<file path="src/rtl/line_render_sequencer.sv">
// Sequences one background work line into the ping-pong line RAM every two scan lines.
// Define LINE_RENDER_SCROLL_EN to add per-frame scroll offsets on the glyph fetch coordinates.
module line_render_sequencer #(
  parameter int LINE_PIXELS = 400,
  parameter int LINES       = 300,
  parameter int PIPE_STAGES = 3,
  parameter int PRELOAD_Y   = 665
) (
  input  logic        vga_clk,
  input  logic        rst_n,
  input  logic        enable,
  input  logic        line_start,
  input  logic [10:0] counter_x,
  input  logic [9:0]  counter_y,
  input  logic        clr_overrun,
`ifdef LINE_RENDER_SCROLL_EN
  input  logic [8:0]  scroll_x,
  input  logic [8:0]  scroll_y,
`endif
  output logic        work_en,
  output logic [8:0]  work_x,
  output logic [8:0]  work_y,
  output logic [8:0]  fetch_x,
  output logic [8:0]  fetch_y,
  output logic        wr_en,
  output logic [9:0]  wr_addr,
  output logic        line_done,
  output logic        frame_done,
  output logic        overrun
);

  typedef enum logic [2:0] {
    IDLE,
    WAIT_FRAME,
    WORK,
    WAIT_END,
    WAIT_LINE
  } state_t;

  localparam logic [8:0] LAST_X      = 9'(LINE_PIXELS + PIPE_STAGES - 1);
  localparam logic [8:0] LAST_Y      = 9'(LINES - 1);
  localparam logic [8:0] FILL_X      = 9'(PIPE_STAGES);
  localparam logic [9:0] PRELOAD_ROW = 10'(PRELOAD_Y);
  localparam logic [9:0] ADDR_OFFSET = 10'(PIPE_STAGES);

  state_t     state, state_next;
  logic [8:0] work_x_next, work_y_next;
  logic       line_done_next, frame_done_next, overrun_next, wr_en_next;
  logic       preload_hit;

  assign preload_hit = (counter_y == PRELOAD_ROW) && (counter_x == '0);

  // NOTE: every signal gets a default before the case so no path leaves it unassigned (no latches).
  always_comb begin
    state_next      = state;
    work_x_next     = work_x;
    work_y_next     = work_y;
    line_done_next  = 1'b0;
    frame_done_next = 1'b0;
    overrun_next    = overrun;

    case (state)
      IDLE: begin
        if (enable) state_next = WAIT_FRAME;
      end
      WAIT_FRAME: begin
        if (!enable) begin
          state_next = IDLE;
        end else if (preload_hit) begin
          work_x_next = '0;
          work_y_next = '0;
          state_next  = WORK;
        end
      end
      WORK: begin
        if (work_x == LAST_X) begin
          work_x_next    = '0;
          line_done_next = 1'b1;
          state_next     = WAIT_END;
        end else begin
          work_x_next = work_x + 9'd1;
        end
      end
      WAIT_END: begin
        if (line_start) state_next = WAIT_LINE;
      end
      WAIT_LINE: begin
        if (line_start) begin
          if (work_y < LAST_Y) begin
            work_y_next = work_y + 9'd1;
            state_next  = WORK;
          end else begin
            frame_done_next = 1'b1;
            state_next      = WAIT_FRAME;
          end
        end
      end
      default: state_next = IDLE;
    endcase

    // A new violation in the same cycle as a clear must survive, so set is applied last.
    if (clr_overrun) overrun_next = 1'b0;
    if (line_start && (state == WORK)) overrun_next = 1'b1;

    // Registered strobe computed from next-state values so it lines up with work_x/work_en.
    wr_en_next = (state_next == WORK) && (work_x_next >= FILL_X);
  end

  // NOTE: sequential state uses non-blocking assignments so all registers update from pre-edge values.
  always_ff @(posedge vga_clk or negedge rst_n) begin
    if (!rst_n) begin
      state      <= IDLE;
      work_x     <= '0;
      work_y     <= '0;
      wr_en      <= 1'b0;
      line_done  <= 1'b0;
      frame_done <= 1'b0;
      overrun    <= 1'b0;
    end else begin
      state      <= state_next;
      work_x     <= work_x_next;
      work_y     <= work_y_next;
      wr_en      <= wr_en_next;
      line_done  <= line_done_next;
      frame_done <= frame_done_next;
      overrun    <= overrun_next;
    end
  end

  assign work_en = (state == WORK);

  // Address is held at zero outside write cycles; during writes it removes the pipeline delay.
  assign wr_addr = wr_en ? ({work_y[0], work_x} - ADDR_OFFSET) : '0;

`ifdef LINE_RENDER_SCROLL_EN
  logic [8:0] shadow_x, shadow_y;

  // Scroll is sampled once per frame at preload so the picture never tears mid-frame.
  always_ff @(posedge vga_clk or negedge rst_n) begin
    if (!rst_n) begin
      shadow_x <= '0;
      shadow_y <= '0;
    end else if ((state == WAIT_FRAME) && (state_next == WORK)) begin
      shadow_x <= scroll_x;
      shadow_y <= scroll_y;
    end
  end

  assign fetch_x = work_x + shadow_x;
  assign fetch_y = work_y + shadow_y;
`else
  assign fetch_x = work_x;
  assign fetch_y = work_y;
`endif

endmodule
</file>
<file path="config.mk">
export PLATFORM = ihp-sg13g2
export DESIGN_NAME = line_render_sequencer
export DESIGN_NICKNAME = d
export VERILOG_FILES = /design/src/rtl/line_render_sequencer.sv
export SDC_FILE = /design/constraint.sdc
export NUM_CORES = 1
export LEC_CHECK = 0
export BUFFER_PORTS_ARGS = -buffer_cell sg13g2_buf_2
export CAP_MARGIN = 20
export CORE_UTILIZATION = 54
export DETAILED_ROUTE_END_ITERATION = 7
export PLACE_DENSITY = 0.87
export SLEW_MARGIN = 25
export SYNTH_ARGS = -nofsm -noshare
export SYNTH_HDL_FRONTEND = slang
export SYNTH_SLANG_ARGS = --single-unit
</file>
<file path="constraint.sdc">
create_clock -name vga_clk -period 3.5 [get_ports vga_clk]
set_clock_uncertainty 0.2 [all_clocks]
set_input_delay 0.525 -clock vga_clk [delete_from_list [all_inputs] [get_ports vga_clk]]
set_output_delay 0.525 -clock vga_clk [all_outputs]
set_load 0.005 [all_outputs]
</file>
==> results of run 1 <==
==> power by group <==
part | switching (uW) | internal [uW] | total (uW)
logic | 127 | 115 | 242
registers | 33.9 | 444 | 478
clock network | 63.2 | 55.4 | 119
total | 224 | 614 | 838
==> cells in the final DEF (no fill, tap or decap), types with 10 or more instances in the layout <==
master	count
buf_2	76
dfrbpq_1	25
buf_1	16
nor2_1	35
inv_1	11
o21ai_1	19
a21oi_1	10
nand2_1	17
==> worst max-delay path: stages, from the launching register on <==
cell and delay (ps):
dfrbpq_1 220, a21o_1 190, nor4_1 200, and2_1 160, nand2_1 90, xor2_1 110
nor2_1 60, buf_2 80
==> cell families after synthesis <==
kind of cell / count (synthesis) / share of synthesized area, %
xor+xnor: 14 / 6.64
flops: 25 / 40.0
simple gates: 105 / 31.2
buf+inv: 36 / 10.4
mux: 1 / 0.593
compound gates: 35 / 11.1
==> state kept, by name, summed over array words and instances (netlist names) <==
| signal | cells |
|---|---|
| frame_done | 1 |
| fetch_x | 9 |
| overrun | 1 |
| line_done | 1 |
| wr_en | 1 |
| fetch_y | 9 |
| state | 3 |
==> per-stage QoR <==
step                instance area [sq um]  hold WS [ps]  worst slack [ps]  cells  util (%)
floorplan                            3060          97.2              1790    216         -
global placement                     3610           121              1630    282      67.0
detailed placement                   3610           119              1590    282      67.0
CTS                                  3690           132              1460    290      68.7
global route                         3690           151              1330    290      68.7
finish                               3690           129              1450    290      68.7
==> how the worst max path moves through the flow <==
stage	from	end	slack [ps]
final	fetch_x[0]	wr_addr[9]	1450
after global routing	fetch_x[0]	wr_addr[9]	1330
after CTS	fetch_x[0]	wr_addr[9]	1460
after detailed placement	counter_x[1]	fetch_x[5]	1590
after global placement	counter_y[8]	fetch_x[1]	1630
after floorplan	fetch_x[0]	wr_addr[9]	1790
==> layer usage <==
layer	up-vias	GRT usage, %	wire, um
Metal2	719	18.4	3420
Metal5	-	0	0
Metal3	45	11.8	3010
Metal4	0	0.158	178
Metal1	877	-	-
==> cell type report <==
class                   count  area share [%]
clock buffers               5            1.96
multi-input cells         155            41.1
clock inverters             3           0.442
repair buffers             92            21.8
inverters                  10            1.57
flip-flops and latches     25            33.2
==> flow_metrics.tcl, run 1 <==
set metrics [dict create \
    nets 315 \
    track_usage_pct 7.38 \
    synth_nets 242 \
    wl_per_cell_um 22.8 \
    status "finished clean" \
    antenna_cells 0 \
    min_to "fetch_y[8]" \
    yosysMostFrequentCell "nor2_1" \
    yosysUniqueCellTypes 34 \
    synthCells 216 \
    cts_max_level 2 \
    hold_viol 0 \
    cts.repair.resized 0 \
    cts_tree "built" \
    arrival_ps 1320 \
    drv_fanout 0 \
    synthTopCellsByCount "35 x nor2_1, 25 x dfrbpq_1, 20 x buf_1" \
    reg2reg_depth 7 \
    yosys.area.top_type "dfrbpq_1" \
    insertion_delay_ps 200 \
    setup_tns_ps 0 \
    timing.fmax_mhz 489 \
    relSlewSlack_pct 87.2 \
    power.leakage_uw 0.123 \
    drt_iter0_drc 125 \
    path_clk_slew_ps 50 \
    hold_path_depth 2 \
    holdBufCountCts 0 \
    hold_class "register to register" \
    rows 19 \
    drt_wl_total_um 6610 \
    tightest_slew_ps 322 \
    dr_total_vias 1641 \
    crit_required_ps 2770 \
    clockRootBuffer "buf_4" \
    reg2reg_from "fetch_x[7]" \
    hpwl_um 5380 \
    ys_ff_latch 25 \
    initial_core_util_pct 56.9 \
    taps 0 \
    grt_max_degree 9 \
    grt_overflow 0 \
    r2r_slack_ps 1750 \
    area_growth_pct 20.8 \
    crit_path_end_kind "output port" \
    antenna_found_initial 0 \
    yosysWarnings 1 \
    fillCellCount 284 \
    synthFlopType "dfrbpq_1" \
    slew_viol_final 0 \
    r2r_end "wr_en" \
    start_kind "register" \
    routed_via_density 5.66 \
    period_share_pct 58.5 \
    cts.sinks 25 \
    io_pins 77 \
    peakVddDrop_uv 1580 \
    path_max_fanout 5 \
    die_w_um 110 \
    synthDominantCellAreaShare_pct 40.0 \
    portBuffers 76 \
    setup_viol 0 \
    avgSynthCellArea_sq_um 14.2 \
    core-area_sq_mm 0.00538 \
    min_period_ps 2050 \
    rsz0062_at_grt "no" \
    regArea_sq_mm 0.00122 \
    maxCapViolCount 0 \
    drc 0 \
    drive_gt1_share_pct 30.7 \
    ys_seq_area_share_pct 40.0 \
    die_y_um 110 \
    min_from "fetch_y[8]" \
    first_pass_iters 4 \
    grt_pass1_vias 1629 \
    grt_pass1_wl_um 10200 \
    netlist_area_sq_mm 0.00306 \
    power_uw 838 \
    numCtsBuffers 5 \
    die_area_sq_mm 0.0122 \
    final_antenna_net_count 0 \
    multiInputGateArea_sq_mm 0.00152 \
    place_congestion 0.590 \
    powerDensity_mw_per_mm2 227 \
    clock_path_buffers 2 \
    cts_setup_buffers 0 \
    synth_area_leaders "dfrbpq_1 40%, nor2_1 8.3%, o21ai_1 5.6%" \
    critical_path_class "register to output port" \
]
(Power assumes the default switching activity.)
==> run 2, diff against run 1 <==
CORE_UTILIZATION = 45   (was 54)
PLACE_DENSITY = 0.77   (was 0.87)
clock period = 1.8 ns   (was 3.5 ns; I/O delays follow)
==> flow_metrics.tcl, run 2 (synthesis results as in run 1) <==
set metrics [dict create \
    status "finished clean" \
    cts_tree "built" \
    r2r_end "fetch_x[8]" \
    cts.sinks 25 \
    critical_path_class "register to output port" \
    min_period_ps 1660 \
    path_max_fanout 5 \
    peakVddDrop_uv 6810 \
    drc 0 \
    setup_viol 0 \
    min_from "line_start" \
    final_antenna_net_count 0 \
    place_congestion 0.580 \
    initial_core_util_pct 47.0 \
    drt_wl_total_um 6800 \
    die_y_um 117 \
    r2r_slack_ps 250 \
    slowest_stage "dfrbpq_1" \
    critical_path_buf_inv_count 1 \
    critical_path_depth 7 \
    power.leakage_uw 0.194 \
    drive_gt1_share_pct 30.7 \
    crit_required_ps 1330 \
    die_w_um 117 \
    start_kind "register" \
    rows 21 \
    area_growth_pct 21.8 \
    fillCellCount 364 \
    antenna_cells 0 \
    die_area_sq_mm 0.0138 \
    numCtsBuffers 5 \
    dr_total_vias 1626 \
    utilization_pct 57.2 \
    wl_per_cell_um 23.2 \
    critPathTopFamily "simple AND/OR/NAND/NOR gates" \
    grt_pass1_wl_um 10700 \
    setup_tns_ps 0 \
    finalInstanceArea_sq_mm 0.00373 \
    hpwl_um 5530 \
    grt_pass1_vias 1704 \
    nets 318 \
    arrival_ps 1190 \
    crit_path_end_kind "output port" \
    drv_fanout 0 \
    insertion_delay_ps 200 \
    tightest_slew_ps 326 \
    io_pins 77 \
    slew_viol_final 0 \
    reg2reg_from "state[0]" \
    antenna_found_initial 0 \
    critPathMaxStageDelay_ps 220 \
    setup.worst_path.end "wr_addr[9]" \
    first_pass_iters 4 \
    maxCapViolCount 0 \
    routed_via_density 5.55 \
    grt_overflow 0 \
    reg2reg_depth 6 \
    mostFrequentLayoutCell "buf_2" \
    cts_max_level 2 \
    track_usage_pct 6.82 \
    rsz0062_at_grt "no" \
    place_area_sq_mm 0.00363 \
    core-area_sq_mm 0.00652 \
    taps 0 \
    final_cell_mix "76 x buf_2, 35 x nor2_1, 25 x dfrbpq_1" \
    startpoint "fetch_x[0]" \
    timing.fmax_mhz 601 \
    hold_viol 0 \
    portBuffers 76 \
    grt_max_degree 9 \
    drt_iter0_drc 55 \
    clock_path_buffers 2 \
    period_share_pct 92.4 \
    relSlewSlack_pct 87.0 \
    cp_cell_sequence "a21o_1 > nor4_2 > and2_1 > nand2_1 > xor2_1 > nor2_1 > buf_2" \
    hold_class "primary input to register" \
    powerDensity_mw_per_mm2 440 \
    clockRootBuffer "buf_4" \
    path_clk_slew_ps 50 \
]
-- run 2: worst min-delay path by stage --
stage                       to  slack [ps]  cells past startpoint
CTS                    overrun          80                      3
floorplan           fetch_y[8]         100                      2
detailed placement  fetch_y[8]         110                      2
global route           overrun          80                      3
finish                 overrun          80                      3
global placement    fetch_y[8]         110                      2
-- run 2: report_power, final --
| part | total [uW] | switching (uW) | internal (uW) |
|---|---|---|---|
| Combinational | 478 | 250 | 228 |
| Clock | 232 | 124 | 108 |
| Sequential | 930 | 66.9 | 863 |
| Total | 1640 | 441 | 1200 |
-- run 2: metal layers --
layer   wire length (um)  vias to the layer above  GRT usage (%)
Metal5                 0                        -              0
Metal4               109                        0              0
Metal3              3130                       19           11.1
Metal2              3550                      726           16.8
Metal1                 -                      881              -
-- run 2: repair_timing --
action	4_1_cts	5_1_grt
hold buffers	0	0
resized for setup	0	1
endpoints found under the setup margin	0	1
setup buffers	0	0
-- run 2: layout make-up --
type | count | area (sq um) | share of cell area (%)
Sequential cell | 25 | 1220 | 32.9
Timing Repair Buffer | 95 | 827 | 22.2
Multi-Input combinational cell | 155 | 1530 | 41.0
Clock buffer | 5 | 72.6 | 1.95
Inverter | 10 | 58.1 | 1.56
Clock inverter | 3 | 16.3 | 0.438
-- run 2: tightest hold or removal path: stages --
cell	delay (ps)
buf_2	80
a22oi_1	70
inv_1	30
-- run 2: per-stage QoR --
stage | total power (uW) | std cells | hold slack, ps | setup slack [ps]
finish | 1640 | 293 | 82.6 | 136
global route | 1730 | 293 | 81.6 | 22.3
CTS | 1650 | 293 | 82.8 | 54.9
detailed placement | 1420 | 285 | 114 | 161
global placement | 1410 | 285 | 113 | 226
floorplan | 1260 | 216 | 97.2 | 349
